Note: the PDK is modified. The flow below ran on IHP SG13G2 with a modified .lib file, in which the cells' delays, pin capacitances and power were randomly rescaled. The results are therefore not those of the original IHP SG13G2. The other PDK files (.lef, .gds, wire RC) are unchanged.

## src/rtl/control_miscare_param.sv

```systemverilog
// rtl/control_miscare_param.sv - line-follower motion controller: steering, lost-line search, lap counting
module control_miscare_param #(
    parameter int              N_SENZ          = 5,
    parameter int              DC_W            = 12,
    parameter logic [DC_W-1:0] DC_MAX          = 12'h999,
    parameter logic [DC_W-1:0] DC_PAS          = 12'h200,
    parameter logic [DC_W-1:0] DC_PIVOT        = 12'h600,
    parameter int              LAP_W           = 8,
    parameter int              TURE_C2         = 10,
    parameter int              DEB_CICLURI     = 16,
    parameter int              TIMEOUT_CAUTARE = 50000
) (
    input  logic              clk,
    input  logic              rst_n,
    input  logic              en,
    input  logic [N_SENZ-1:0] senzori,
    input  logic [1:0]        circuit,
    output logic [1:0]        directie_driverA,
    output logic [1:0]        directie_driverB,
    output logic [DC_W-1:0]   factor_dc_driverA,
    output logic [DC_W-1:0]   factor_dc_driverB,
    output logic              semnal_dreapta,
    output logic              semnal_stanga,
    output logic              stop,
    output logic [LAP_W-1:0]  count_ture,
    output logic              terminat,
    output logic [2:0]        stare
);
    localparam int C  = (N_SENZ - 1) / 2;
    localparam int TW = $clog2(TIMEOUT_CAUTARE + 1);
    localparam int DW = $clog2(DEB_CICLURI + 1);

    localparam logic [1:0] DIR_FWD = 2'b10;
    localparam logic [1:0] DIR_REV = 2'b01;

    typedef enum logic [2:0] {
        IDLE     = 3'd0,
        URMARIRE = 3'd1,
        CAUTARE  = 3'd2,
        OPRIT    = 3'd3,
        PIERDUT  = 3'd4
    } stare_t;

    typedef enum logic [1:0] {
        MEM_NONE    = 2'd0,
        MEM_DREAPTA = 2'd1,
        MEM_STANGA  = 2'd2
    } mem_t;

    logic [N_SENZ-1:0] sync1_q, sync1_d, sync2_q, sync2_d;
    stare_t            state_q, state_d;
    mem_t              mem_q, mem_d;
    logic [TW-1:0]     timer_q, timer_d;
    logic [DW-1:0]     deb_q, deb_d;
    logic              armat_q, armat_d;
    logic [LAP_W-1:0]  count_q, count_d;
    logic              terminat_q, terminat_d;
    logic [1:0]        dir_a_q, dir_a_d, dir_b_q, dir_b_d;
    logic [DC_W-1:0]   dc_a_q, dc_a_d, dc_b_q, dc_b_d;
    logic              sd_q, sd_d, ss_q, ss_d, stop_q, stop_d;

    function automatic logic [DC_W-1:0] duty_pas(input int d);
        int p;
        p = d * int'(DC_PAS);
        if (p >= int'(DC_MAX)) return '0;
        return DC_W'(int'(DC_MAX) - p);
    endfunction

    always_comb begin
        logic             any_track, mk_r, mk_l, has_tgt;
        logic [LAP_W-1:0] tgt;
        int               r, l;

        sync1_d    = senzori;
        sync2_d    = sync1_q;
        state_d    = state_q;
        mem_d      = mem_q;
        timer_d    = timer_q;
        deb_d      = deb_q;
        armat_d    = armat_q;
        count_d    = count_q;
        terminat_d = terminat_q;
        dir_a_d    = 2'b00;
        dir_b_d    = 2'b00;
        dc_a_d     = '0;
        dc_b_d     = '0;

        any_track = |sync2_q[N_SENZ-2:1];
        mk_r      = sync2_q[0];
        mk_l      = sync2_q[N_SENZ-1];

        has_tgt = 1'b0;
        tgt     = '0;
        case (circuit)
            2'b01: begin has_tgt = 1'b1; tgt = LAP_W'(1);       end
            2'b10: begin has_tgt = 1'b1; tgt = LAP_W'(TURE_C2); end
            default: ;
        endcase

        // Finish line: count once per debounced crossing, re-arm only after a debounced clear
        if (state_q == URMARIRE || state_q == CAUTARE) begin
            if (armat_q) begin
                if (mk_r && mk_l) begin
                    if (deb_q == DW'(DEB_CICLURI - 1)) begin
                        deb_d   = '0;
                        armat_d = 1'b0;
                        if (count_q != '1) count_d = count_q + 1'b1;
                    end else begin
                        deb_d = deb_q + 1'b1;
                    end
                end else begin
                    deb_d = '0;
                end
            end else begin
                if (!mk_r && !mk_l) begin
                    if (deb_q == DW'(DEB_CICLURI - 1)) begin
                        deb_d   = '0;
                        armat_d = 1'b1;
                    end else begin
                        deb_d = deb_q + 1'b1;
                    end
                end else begin
                    deb_d = '0;
                end
            end
        end else if (state_q == IDLE) begin
            deb_d   = '0;
            armat_d = 1'b1;
        end

        case (state_q)
            IDLE: if (en && circuit != 2'b00) state_d = URMARIRE;
            URMARIRE: begin
                if (has_tgt && count_q >= tgt) begin
                    state_d = OPRIT;
                end else if (!any_track) begin
                    state_d = CAUTARE;
                    timer_d = '0;
                end
            end
            CAUTARE: begin
                if (has_tgt && count_q >= tgt)                state_d = OPRIT;
                else if (any_track)                           state_d = URMARIRE;
                else if (timer_q == TW'(TIMEOUT_CAUTARE - 1)) state_d = PIERDUT;
                else                                          timer_d = timer_q + 1'b1;
            end
            default: ;
        endcase

        if (!en) state_d = IDLE;
        if (circuit == 2'b00) begin
            state_d    = IDLE;
            count_d    = '0;
            terminat_d = 1'b0;
        end
        if (state_d == OPRIT) terminat_d = 1'b1;

        // Motor outputs follow the state being entered so they line up with stare
        r = 0;
        l = 0;
        for (int i = 1; i < C; i++) if (sync2_q[i]) r = i;
        for (int i = N_SENZ - 2; i > C; i--) if (sync2_q[i]) l = i;

        if (state_d == URMARIRE) begin
            dir_a_d = DIR_FWD;
            dir_b_d = DIR_FWD;
            dc_a_d  = DC_MAX;
            dc_b_d  = DC_MAX;
            if (r != 0 && l == 0) begin
                mem_d = MEM_DREAPTA;
                if (C - r == C - 1) begin
                    dir_a_d = DIR_REV;
                    dc_a_d  = DC_PIVOT;
                    dc_b_d  = DC_PIVOT;
                end else begin
                    dc_a_d = duty_pas(C - r);
                end
            end else if (l != 0 && r == 0) begin
                mem_d = MEM_STANGA;
                if (l - C == C - 1) begin
                    dir_b_d = DIR_REV;
                    dc_a_d  = DC_PIVOT;
                    dc_b_d  = DC_PIVOT;
                end else begin
                    dc_b_d = duty_pas(l - C);
                end
            end
        end else if (state_d == CAUTARE) begin
            dir_a_d = (mem_q == MEM_DREAPTA) ? DIR_REV : DIR_FWD;
            dir_b_d = (mem_q == MEM_STANGA)  ? DIR_REV : DIR_FWD;
            dc_a_d  = DC_PIVOT;
            dc_b_d  = DC_PIVOT;
        end

        sd_d   = mk_r;
        ss_d   = mk_l;
        stop_d = !(state_d == URMARIRE && sync2_q[C]);
    end

    always_ff @(posedge clk or negedge rst_n) begin
        if (!rst_n) begin
            sync1_q    <= '0;
            sync2_q    <= '0;
            state_q    <= IDLE;
            mem_q      <= MEM_NONE;
            timer_q    <= '0;
            deb_q      <= '0;
            armat_q    <= 1'b1;
            count_q    <= '0;
            terminat_q <= 1'b0;
            dir_a_q    <= 2'b00;
            dir_b_q    <= 2'b00;
            dc_a_q     <= '0;
            dc_b_q     <= '0;
            sd_q       <= 1'b0;
            ss_q       <= 1'b0;
            stop_q     <= 1'b1;
        end else begin
            sync1_q    <= sync1_d;
            sync2_q    <= sync2_d;
            state_q    <= state_d;
            mem_q      <= mem_d;
            timer_q    <= timer_d;
            deb_q      <= deb_d;
            armat_q    <= armat_d;
            count_q    <= count_d;
            terminat_q <= terminat_d;
            dir_a_q    <= dir_a_d;
            dir_b_q    <= dir_b_d;
            dc_a_q     <= dc_a_d;
            dc_b_q     <= dc_b_d;
            sd_q       <= sd_d;
            ss_q       <= ss_d;
            stop_q     <= stop_d;
        end
    end

    assign directie_driverA  = dir_a_q;
    assign directie_driverB  = dir_b_q;
    assign factor_dc_driverA = dc_a_q;
    assign factor_dc_driverB = dc_b_q;
    assign semnal_dreapta    = sd_q;
    assign semnal_stanga     = ss_q;
    assign stop              = stop_q;
    assign count_ture        = count_q;
    assign terminat          = terminat_q;
    assign stare             = state_q;
endmodule
```

## config.mk

```make
export PLATFORM = ihp-sg13g2
export DESIGN_NAME = control_miscare_param
export DESIGN_NICKNAME = d
export VERILOG_FILES = /design/src/rtl/control_miscare_param.sv
export SDC_FILE = /design/constraint.sdc
export NUM_CORES = 1
export LEC_CHECK = 0
export BUFFER_PORTS_ARGS = -buffer_cell sg13g2_buf_4
export CAP_MARGIN = 25
export CORE_MARGIN = 25
export CORE_UTILIZATION = 45
export DETAILED_ROUTE_END_ITERATION = 16
export LIB_FILES = /design/modified/sg13g2_stdcell_typ_1p20V_25C.lib
export MAX_ROUTING_LAYER = Metal4
export PLACE_DENSITY = 0.71
export SLEW_MARGIN = 40
export SYNTH_ARGS = -nofsm -noshare
export SYNTH_HDL_FRONTEND = slang
export SYNTH_SLANG_ARGS = --single-unit
```

## constraint.sdc

```tcl
create_clock -name clk -period 1 [get_ports clk]
set_input_delay 0.05 -clock clk [delete_from_list [all_inputs] [get_ports clk]]
set_output_delay 0.05 -clock clk [all_outputs]
set_load 0.01 [all_outputs]
```

## ihp-sg13g2_excerpts/config.mk

```make
# Some lines of ihp-sg13g2/config.mk
# A value set with ?= is a default, which the design's own settings replace.
export DONT_USE_CELLS += \
sg13g2_lgcp_1 \
sg13g2_sighold \
sg13g2_slgcp_1 \
sg13g2_dfrbp_2
export MIN_ROUTING_LAYER    ?= Metal2
export MAX_ROUTING_LAYER    ?= Metal5
```

## ihp-sg13g2_excerpts/tech.lef

```lef
# Some lines of ihp-sg13g2/lef/sg13g2_tech.lef
LAYER Metal2
  TYPE ROUTING ;
  DIRECTION VERTICAL ;
  PITCH 0.48 ;
  WIDTH 0.20 ;
END Metal2
LAYER Metal3
  TYPE ROUTING ;
  DIRECTION HORIZONTAL ;
  PITCH 0.42 ;
  WIDTH 0.20 ;
END Metal3
LAYER Metal4
  TYPE ROUTING ;
  DIRECTION VERTICAL ;
  PITCH 0.48 ;
  WIDTH 0.20 ;
END Metal4
LAYER Metal5
  TYPE ROUTING ;
  DIRECTION HORIZONTAL ;
  PITCH 0.42 ;
  WIDTH 0.20 ;
END Metal5
# Some lines of ihp-sg13g2/lef/sg13g2_stdcell.lef
SITE CoreSite
  CLASS CORE ;
  SIZE 0.48 BY 3.78 ;
END CoreSite
```

## ihp-sg13g2_excerpts/setRC.tcl

```tcl
# Some lines of ihp-sg13g2/setRC.tcl
# kohm/um and pF/um, for estimates until the routed wires are extracted.
set_layer_rc -layer Metal2 -resistance 2.53519E-03 -capacitance 1.69121E-04
set_layer_rc -layer Metal3 -resistance 1.54329E-03 -capacitance 1.82832E-04
set_layer_rc -layer Metal4 -resistance 6.31424E-04 -capacitance 1.66454E-04
set_layer_rc -layer Metal5 -resistance 6.84051E-04 -capacitance 8.57431E-05
set_wire_rc -signal -resistance 2.07259E-03 -capacitance 1.73072E-04
set_wire_rc -clock -resistance 2.48603E-03 -capacitance 1.44812E-04
```

## ihp-sg13g2_excerpts/modified/cells.lib

```liberty
/* modified .lib: these are not the original PDK's values */
/* Excerpt of the modified library that the flow read. Cells: for some kinds of gate, the type with
   the most instances after synthesis. It also covers part of the worst setup path after synthesis.
   Delay tables are given for some arcs of that path, cut to the rows and columns near its slews and
   loads. Of an arc's conditions, only those that set its delay on the path are kept. The other
   tables are samples, cut to their first index points. Everything else is left out. */
/* /design/modified/sg13g2_stdcell_typ_1p20V_25C.lib (modified) */
library (sg13g2_stdcell_typ_1p20V_25C) {
  delay_model : table_lookup;
  capacitive_load_unit (1,pf);
  leakage_power_unit : "1pW";
  time_unit : "1ns";
  voltage_unit : "1V";
  nom_voltage : 1.2;
  power_lut_template (POWER_7x7ds1) {
    variable_1 : input_transition_time;
    variable_2 : total_output_net_capacitance;
  }
  lu_table_template (TIMING_DELAY_7x7ds1) {
    variable_1 : input_net_transition;
    variable_2 : total_output_net_capacitance;
  }
  power_lut_template (passive_POWER_7x1ds1) {
    variable_1 : input_transition_time;
  }
  cell (sg13g2_a21oi_1) {
    area : 9.072;
    cell_leakage_power : 235.823;
    pin (Y) {
      direction : "output";
      function : "!((A1*A2)+B1)";
      timing () {
        related_pin : "B1";
        timing_sense : negative_unate;
        timing_type : combinational;
        when : "(A1 * !A2)";
        cell_fall (TIMING_DELAY_7x7ds1) {
          index_1 ("0.0966, 0.174");
          index_2 ("0.001, 0.0234, 0.039");
          values ( \
            "0.0317149, 0.0867766, 0.113963", \
            "0.0400625, 0.111614, 0.143487" \
          );
        }
      }
    }
    pin (A1) {
      direction : "input";
      capacitance : 0.00313448;
    }
    pin (A2) {
      direction : "input";
      capacitance : 0.00317147;
    }
    pin (B1) {
      direction : "input";
      capacitance : 0.00299342;
    }
  }
  cell (sg13g2_and2_1) {
    area : 9.072;
    cell_leakage_power : 322.007;
    pin (X) {
      direction : "output";
      function : "(A*B)";
      timing () {
        related_pin : "A";
        timing_sense : positive_unate;
        timing_type : combinational;
        cell_rise (TIMING_DELAY_7x7ds1) {
          index_1 ("0.0186, 0.0966, 0.174");
          index_2 ("0.001, 0.0234, 0.039");
          values ( \
            "0.0444193, 0.0905049, 0.119786", \
            "0.0659864, 0.112724, 0.141954", \
            "0.0801394, 0.127431, 0.156812" \
          );
        }
      }
    }
    pin (A) {
      direction : "input";
      capacitance : 0.00277139;
    }
    pin (B) {
      direction : "input";
      capacitance : 0.00276437;
    }
  }
  cell (sg13g2_buf_1) {
    area : 7.2576;
    cell_leakage_power : 204.086;
    pin (X) {
      direction : "output";
      function : "A";
    }
    pin (A) {
      direction : "input";
      capacitance : 0.00219549;
    }
  }
  cell (sg13g2_buf_4) {
    area : 14.5152;
    pin (X) {
      direction : "output";
      function : "A";
      timing () {
        related_pin : "A";
        timing_sense : positive_unate;
        timing_type : combinational;
        cell_fall (TIMING_DELAY_7x7ds1) {
          index_1 ("0.0186, 0.0966");
          index_2 ("0.001, 0.0936");
          values ( \
            "0.0468334, 0.0949845", \
            "0.0748838, 0.123791" \
          );
        }
      }
    }
    pin (A) {
      direction : "input";
      capacitance : 0.00359109;
    }
  }
  cell (sg13g2_dfrbpq_1) {
    area : 48.9888;
    cell_leakage_power : 658.566;
    pin (Q) {
      direction : "output";
      function : "IQ";
      timing () {
        related_pin : "CLK";
        timing_sense : non_unate;
        timing_type : rising_edge;
        cell_fall (TIMING_DELAY_7x7ds1) {
          index_1 ("0.0186, 0.0966");
          index_2 ("0.0234, 0.039");
          values ( \
            "0.198662, 0.231544", \
            "0.23451, 0.267523" \
          );
        }
      }
    }
    pin (CLK) {
      direction : "input";
      capacitance : 0.0026312;
      internal_power () {
        rise_power (passive_POWER_7x1ds1) {
          index_1 ("0.0186, 0.0966, 0.174");
          values ( \
            "0.0203261, 0.0196153, 0.0196639" \
          );
        }
      }
    }
    pin (D) {
      direction : "input";
      capacitance : 0.00134864;
    }
    pin (RESET_B) {
      direction : "input";
      capacitance : 0.00483233;
    }
    ff (IQ,IQN) {
      clear : "RESET_B'";
      clocked_on : "CLK";
      next_state : "D";
    }
  }
  cell (sg13g2_inv_1) {
    area : 5.4432;
    cell_leakage_power : 108.366;
    pin (Y) {
      direction : "output";
      function : "!(A)";
      timing () {
        related_pin : "A";
        timing_sense : negative_unate;
        timing_type : combinational;
        cell_rise (TIMING_DELAY_7x7ds1) {
          index_1 ("0.0186, 0.0966, 0.174");
          index_2 ("0.001, 0.0234, 0.039");
          values ( \
            "0.0178913, 0.0738603, 0.111479", \
            "0.0346551, 0.11082, 0.149938", \
            "0.0430296, 0.140096, 0.183776" \
          );
        }
      }
    }
    pin (A) {
      direction : "input";
      capacitance : 0.00243733;
    }
  }
  cell (sg13g2_nand2_1) {
    area : 7.2576;
    cell_leakage_power : 182.803;
    pin (Y) {
      direction : "output";
      function : "!(A*B)";
    }
    pin (A) {
      direction : "input";
      capacitance : 0.00207787;
    }
    pin (B) {
      direction : "input";
      capacitance : 0.00214425;
    }
  }
  cell (sg13g2_nand4_1) {
    area : 10.8864;
    pin (Y) {
      direction : "output";
      function : "!(A*B*C*D)";
      timing () {
        related_pin : "A";
        timing_sense : negative_unate;
        timing_type : combinational;
        cell_fall (TIMING_DELAY_7x7ds1) {
          index_1 ("0.0966, 0.174");
          index_2 ("0.001, 0.0234");
          values ( \
            "0.0591315, 0.191346", \
            "0.0722091, 0.214949" \
          );
        }
      }
    }
    pin (A) {
      direction : "input";
      capacitance : 0.00206714;
    }
    pin (B) {
      direction : "input";
      capacitance : 0.00216744;
    }
    pin (C) {
      direction : "input";
      capacitance : 0.00218093;
    }
    pin (D) {
      direction : "input";
      capacitance : 0.00215952;
    }
  }
  cell (sg13g2_nor2_1) {
    area : 7.2576;
    cell_leakage_power : 215.601;
    pin (Y) {
      direction : "output";
      function : "!(A+B)";
      timing () {
        related_pin : "B";
        timing_sense : negative_unate;
        timing_type : combinational;
        cell_fall (TIMING_DELAY_7x7ds1) {
          index_1 ("0.0186, 0.0966");
          index_2 ("0.001, 0.0234");
          values ( \
            "0.0236938, 0.0796398", \
            "0.0466522, 0.129363" \
          );
        }
      }
      internal_power () {
        related_pin : "B";
        rise_power (POWER_7x7ds1) {
          index_1 ("0.0186, 0.0966");
          index_2 ("0.001, 0.0234");
          values ( \
            "0.00311319, 0.00369548", \
            "0.00299693, 0.00334247" \
          );
        }
      }
    }
    pin (A) {
      direction : "input";
      capacitance : 0.00258458;
    }
    pin (B) {
      direction : "input";
      capacitance : 0.0024812;
    }
  }
  cell (sg13g2_nor4_2) {
    area : 21.7728;
    pin (Y) {
      direction : "output";
      function : "!(A+B+C+D)";
      timing () {
        related_pin : "A";
        timing_sense : negative_unate;
        timing_type : combinational;
        cell_rise (TIMING_DELAY_7x7ds1) {
          index_1 ("0.0186, 0.0966, 0.174");
          index_2 ("0.001, 0.0468");
          values ( \
            "0.1201, 0.417003", \
            "0.147593, 0.44509", \
            "0.165579, 0.466186" \
          );
        }
      }
    }
    pin (A) {
      direction : "input";
      capacitance : 0.00489505;
    }
    pin (B) {
      direction : "input";
      capacitance : 0.00485959;
    }
    pin (C) {
      direction : "input";
      capacitance : 0.00482125;
    }
    pin (D) {
      direction : "input";
      capacitance : 0.00470387;
    }
  }
  cell (sg13g2_o21ai_1) {
    area : 9.072;
    cell_leakage_power : 188.694;
    pin (Y) {
      direction : "output";
      function : "!((A1+A2)*B1)";
      timing () {
        related_pin : "A1";
        timing_sense : negative_unate;
        timing_type : combinational;
        cell_rise (TIMING_DELAY_7x7ds1) {
          index_1 ("0.0186, 0.0966, 0.174");
          index_2 ("0.001, 0.0234, 0.039");
          values ( \
            "0.0454522, 0.152066, 0.225069", \
            "0.0648368, 0.174102, 0.247297", \
            "0.0774411, 0.19296, 0.266423" \
          );
        }
      }
      internal_power () {
        related_pin : "B1";
        rise_power (POWER_7x7ds1) {
          index_1 ("0.0186, 0.0966");
          index_2 ("0.001, 0.0234");
          values ( \
            "0.0019678, 0.00256453", \
            "0.00178959, 0.00229028" \
          );
        }
      }
    }
    pin (A1) {
      direction : "input";
      capacitance : 0.00276467;
    }
    pin (A2) {
      direction : "input";
      capacitance : 0.00273929;
    }
    pin (B1) {
      direction : "input";
      capacitance : 0.0026319;
    }
  }
  cell (sg13g2_or2_1) {
    area : 9.072;
    cell_leakage_power : 227.492;
    pin (X) {
      direction : "output";
      function : "(A+B)";
      timing () {
        related_pin : "A";
        timing_sense : positive_unate;
        timing_type : combinational;
        cell_rise (TIMING_DELAY_7x7ds1) {
          index_1 ("0.0186, 0.0966, 0.174");
          index_2 ("0.001, 0.0234, 0.039");
          values ( \
            "0.059185, 0.128458, 0.174063", \
            "0.0982069, 0.168029, 0.21369", \
            "0.123372, 0.194107, 0.239724" \
          );
        }
      }
    }
    pin (A) {
      direction : "input";
      capacitance : 0.0025675;
    }
    pin (B) {
      direction : "input";
      capacitance : 0.002389;
    }
  }
  cell (sg13g2_tielo) {
    area : 7.2576;
    cell_leakage_power : 87.3505;
    pin (L_LO) {
      direction : "output";
      function : "0";
    }
  }
  cell (sg13g2_xnor2_1) {
    area : 14.5152;
    cell_leakage_power : 370.057;
    pin (Y) {
      direction : "output";
      function : "!(A^B)";
      timing () {
        related_pin : "B";
        timing_sense : positive_unate;
        timing_type : combinational;
        when : "A";
        cell_rise (TIMING_DELAY_7x7ds1) {
          index_1 ("0.0186, 0.0966");
          index_2 ("0.001, 0.0234, 0.039");
          values ( \
            "0.0496925, 0.0984741, 0.129724", \
            "0.0732416, 0.123123, 0.154664" \
          );
        }
      }
    }
    pin (A) {
      direction : "input";
      capacitance : 0.00410391;
    }
    pin (B) {
      direction : "input";
      capacitance : 0.00371447;
    }
  }
}
```

The following results are with the modified .lib, not the original.
Cells and area after synthesis, for the excerpt's cell types.
Instances and area: dfrbpq_1 (number 55, area of all instances 2694.4 um^2); nor2_1 (number 37, area of all instances 268.5 um^2); o21ai_1 (number 34, area of all instances 308.4 um^2); buf_1 (number 22, area of all instances 159.7 um^2); nand2_1 (number 22, area of all instances 159.7 um^2); inv_1 (number 14, area of all instances 76.2 um^2); xnor2_1 (number 12, area of all instances 174.2 um^2); a21oi_1 (number 8, area of all instances 72.6 um^2); nand4_1 (number 7, area of all instances 76.2 um^2); and2_1 (number 7, area of all instances 63.5 um^2); nor4_2 (number 3, area of all instances 65.3 um^2); or2_1 (number 3, area of all instances 27.2 um^2); buf_4 (number 1, area of all instances 14.5 um^2); tielo (number 1, area of all instances 7.3 um^2); types not in the excerpt (15) (number 59, area of all instances 664.0 um^2); total (number 285, area of all instances 4831.7 um^2).

Cell delays on the worst setup path before layout. OpenSTA, ideal clock, no wires.

Path kind: register to register. Launch clock arrival: 0.0000 ns.

Arcs: dfrbpq_1 (pins CLK -> Q, transitions rise -> fall, slew at the input 0.0000 ns, fanout 5, load capacitance 0.0238 pF, arc delay 0.1910 ns); nor4_2 (pins A -> Y, transitions fall -> rise, slew at the input 0.0759 ns, fanout 1, load capacitance 0.0031 pF, arc delay 0.1537 ns); a21oi_1 (pins B1 -> Y, transitions rise -> fall, slew at the input 0.1004 ns, fanout 1, load capacitance 0.0029 pF, arc delay 0.0368 ns); a221oi_1 (pins C1 -> Y, transitions fall -> rise, slew at the input 0.0296 ns, fanout 5, load capacitance 0.0130 pF, arc delay 0.1112 ns); nand4_1 (pins A -> Y, transitions rise -> fall, slew at the input 0.1658 ns, fanout 2, load capacitance 0.0058 pF, arc delay 0.1010 ns); buf_4 (pins A -> X, transitions fall -> fall, slew at the input 0.0872 ns, fanout 10, load capacitance 0.0357 pF, arc delay 0.0898 ns); nor3_1 (pins A -> Y, transitions fall -> rise, slew at the input 0.0326 ns, fanout 1, load capacitance 0.0037 pF, arc delay 0.1141 ns); xnor2_1 (pins B -> Y, transitions rise -> rise, slew at the input 0.0962 ns, fanout 1, load capacitance 0.0025 pF, arc delay 0.0766 ns); nor2_1 (pins B -> Y, transitions rise -> fall, slew at the input 0.0468 ns, fanout 1, load capacitance 0.0014 pF, arc delay 0.0330 ns).

Arrival: 0.9073 ns. Required time: 0.8764 ns. Path slack: -0.0308 ns.

The following results are with the modified .lib, not the original.
==> results.sh <==
export IMPL_hp_class="primary input to async pin"
export IMPL_grt_pass1_vias=2152
export IMPL_drc=0
export IMPL_start_util_pct=46.09
export IMPL_htree_levels=3
export IMPL_tapCellCount=0
export IMPL_die_h_um=153.6
export IMPL_syn2layout_area_growth_pct=30.49
export IMPL_die_w_um=153.6
export IMPL_vias_per_cell=5.329
export IMPL_crit_path_start_kind="flop"
export IMPL_cts_root_buf="buf_4"
export IMPL_worst_pin_slew_ns=0.2513
export IMPL_finalPower_mw=6.698
export IMPL_cts_buffers_inserted=9
export IMPL_maxCapViolCount=0
export IMPL_p_leak_nw=474.2
export IMPL_dp_hpwl_um=6648
export IMPL_min_period_ns=1.091
export IMPL_fill_cells=550
export IMPL_rows=27
export IMPL_postSynthAreaPerCell_um2=16.95
export IMPL_routed_wl_um=8588
export IMPL_grt_max_degree=9
export IMPL_synthCells=285
export IMPL_drive_above_1_share_pct=26.59
export IMPL_p_per_area_nw_per_um2=1062
export IMPL_fmax_mhz=916.4
export IMPL_grt_pass1_wl_um=13440
export IMPL_grt_util_all_layers_pct=6.942
export IMPL_fin_area_um2=6305
export IMPL_synth_warnings=1
export IMPL_violations="setup timing"
export IMPL_fin_setup_tns_ns=-0.7367
export IMPL_synth_top_cell_by_area="dfrbpq_1"
export IMPL_outcome="finished with violations"
export IMPL_ir_drop_mv=18.11
export IMPL_ys_ff_latch=55
export IMPL_drv_fanout=0
export IMPL_multi_input_area_um2=1938
export IMPL_synth_area_leaders="dfrbpq_1 (56%), o21ai_1 (6.4%), nor2_1 (5.6%)"
export IMPL_post_place_ws_ns=-0.08617
export IMPL_core_um2=10480
export IMPL_post_dp_cell_area_um2=5744
export IMPL_num_antenna_cells=0
export IMPL_setup_viol=21
export IMPL_final_antenna_net_count=0
export IMPL_wl_metal2_um=4613
export IMPL_pin_count=53
export IMPL_crit_path_end_kind="flop"
export IMPL_clkLatencyLatePin_ns=0.17
export IMPL_cts_buffer_depth=2
export IMPL_clk_pin_slew_ns=0.04
export IMPL_dr_wl_metal3_um=3876
export IMPL_seq_area_frac_synth_pct=55.76
export IMPL_drt_first_pass_iters=4
export IMPL_skew_ns=0.004863
export IMPL_layout_nets=415
export IMPL_wl_metal4_um=97
export IMPL_vias=2185
export IMPL_drt_initial_drc_count=155
export IMPL_fin_crit_sh_pct=109.1
export IMPL_overflow=0
export IMPL_crit_type="flop to flop"
export IMPL_cts_sinks=55
export IMPL_final_util_pct=60.14
export IMPL_final_seq_area_um2=2703
export IMPL_portBuffers=44
export IMPL_synth_top_area_share_pct=55.76
export IMPL_slew_headroom_pct=89.98
export IMPL_wl_per_cell_um=20.95
export IMPL_reg2reg_slack_ns=-0.09
export IMPL_dieArea_um2=23600
export IMPL_cts_tree="built"
export IMPL_drv_slew=0
export IMPL_rsz0062_at_grt="yes"
export IMPL_synth_ff_type="dfrbpq_1"
export IMPL_crit_arrival_ns=1.15
export IMPL_final_setup_worst_slack_ns=-0.09125
export IMPL_ys_types=29
export IMPL_cp_required_ns=1.06
export IMPL_critPathMaxFanout=3
export IMPL_gp_congestion=0.6948
export IMPL_syn_cell_area_um2=4832
export IMPL_hold_violations=0
export IMPL_antenna_found_initial=0
[final timing paths]
kind,cells past startpoint,from,endpoint
worst max-delay path,9,count_ture[4],timer_q[10]
worst min register to register,0,sync1_q[2],sync2_q[2]
worst min-delay path,1,rst_n,sync2_q[0]
max in group asynchronous,3,rst_n,mem_q[1]
worst max register to register,9,count_ture[4],timer_q[10]
min in group clk,3,circuit[1],terminat
[registers in the layout, summed over array words and instances (netlist names)]
name / cells
factor_dc_driverB: 2
count_ture: 8
stop: 1
sync1_q: 5
timer_q: 16
armat_q: 1
sync2_q: 5
terminat: 1
semnal_stanga: 1
semnal_dreapta: 1
stare: 3
mem_q: 2
deb_q: 5
directie_driverB: 2
directie_driverA: 2
[synthesized netlist by cell type, types with 3 or more instances]
cell type	count
dfrbpq_1	55
nor2_1	37
o21ai_1	34
buf_1	22
nand2_1	22
inv_1	14
xnor2_1	12
nand2b_1	10
a21oi_1	8
nor3_1	8
and2_1	7
nand4_1	7
nand3_1	6
nor2b_1	6
and3_1	5
xor2_1	5
a21o_1	4
nor2_2	4
nor4_2	3
or2_1	3
[final cells by class]
class | count | share of cell area (%)
inverters | 14 | 1.237
clock buffers | 16 | 2.906
repair buffers | 126 | 21.32
flip-flops and latches | 55 | 42.88
tie cells | 8 | 0.9209
multi-input cells | 191 | 30.73
[cells in the final DEF, fill, tap and decap left out, drive strengths merged, types with 5 or more instances in the layout]
| cell | count |
|---|---|
| nand4 | 7 |
| nand2 | 22 |
| and2 | 7 |
| xor2 | 5 |
| nor3 | 10 |
| nand2b | 10 |
| tielo | 8 |
| dlygate4sd3 | 5 |
| a21oi | 8 |
| dfrbpq | 55 |
| o21ai | 34 |
| and3 | 5 |
| buf | 137 |
| nor2b | 6 |
| nand3 | 6 |
| inv | 14 |
| xnor2 | 12 |
| nor2 | 41 |
[metrics by stage]
stage	hold WS (ns)	std cells
finish	0.05398	410
global route	0.03585	410
CTS	0.04468	401
detailed placement	0.1255	366
global placement	0.1254	366
floorplan	0.08062	292
[report_power, final]
part | total (mW) | switching [mW] | internal [mW]
Sequential | 5.56 | 0.0184 | 5.54
Clock | 0.850 | 0.447 | 0.403
Combinational | 0.287 | 0.136 | 0.150
Total | 6.70 | 0.602 | 6.10
[layer usage]
| metal | global-route usage, % | up-vias | part of all wire [%] |
|---|---|---|---|
| Metal4 | 0 | 0 | 1.1 |
| Metal2 | 12.85 | 948 | 54 |
| Metal1 | - | 1214 | - |
| Metal5 | - | - | 0 |
| Metal3 | 7.734 | 23 | 45 |
[what timing repair did]
action / 4_1_cts / 5_1_grt
pin swaps: 7 / 17
endpoints found under the setup margin: 23 / 32
setup buffers: 14 / 11
gates cloned: 0 / 0
hold buffers: 5 / 0
hold endpoints to repair: 5 / 0
resized for setup: 12 / 24
[worst max-delay path, stage by stage, from the launching register on]
cell and delay [ns]:
dfrbpq_2 0.18, nor4_2 0.14, a21oi_1 0.04, a221oi_1 0.09, nand4_1 0.12, buf_2 0.09
buf_1 0.05, or2_1 0.12, or3_1 0.14, nand2_1 0.03
[kinds of logic (layout without fill, tap and decap cells)]
group,Yosys count,after routing,share of synthesized area [%]
AO/OA/AOI/OAI,48,48,9.462
buffers and inverters,38,156,5.670
AND/OR/NAND/NOR,126,126,23.85
other,1,8,0.1502
XOR/XNOR,17,17,5.107
flip-flops,55,55,55.76
Power figures use the tool's default switching activity.
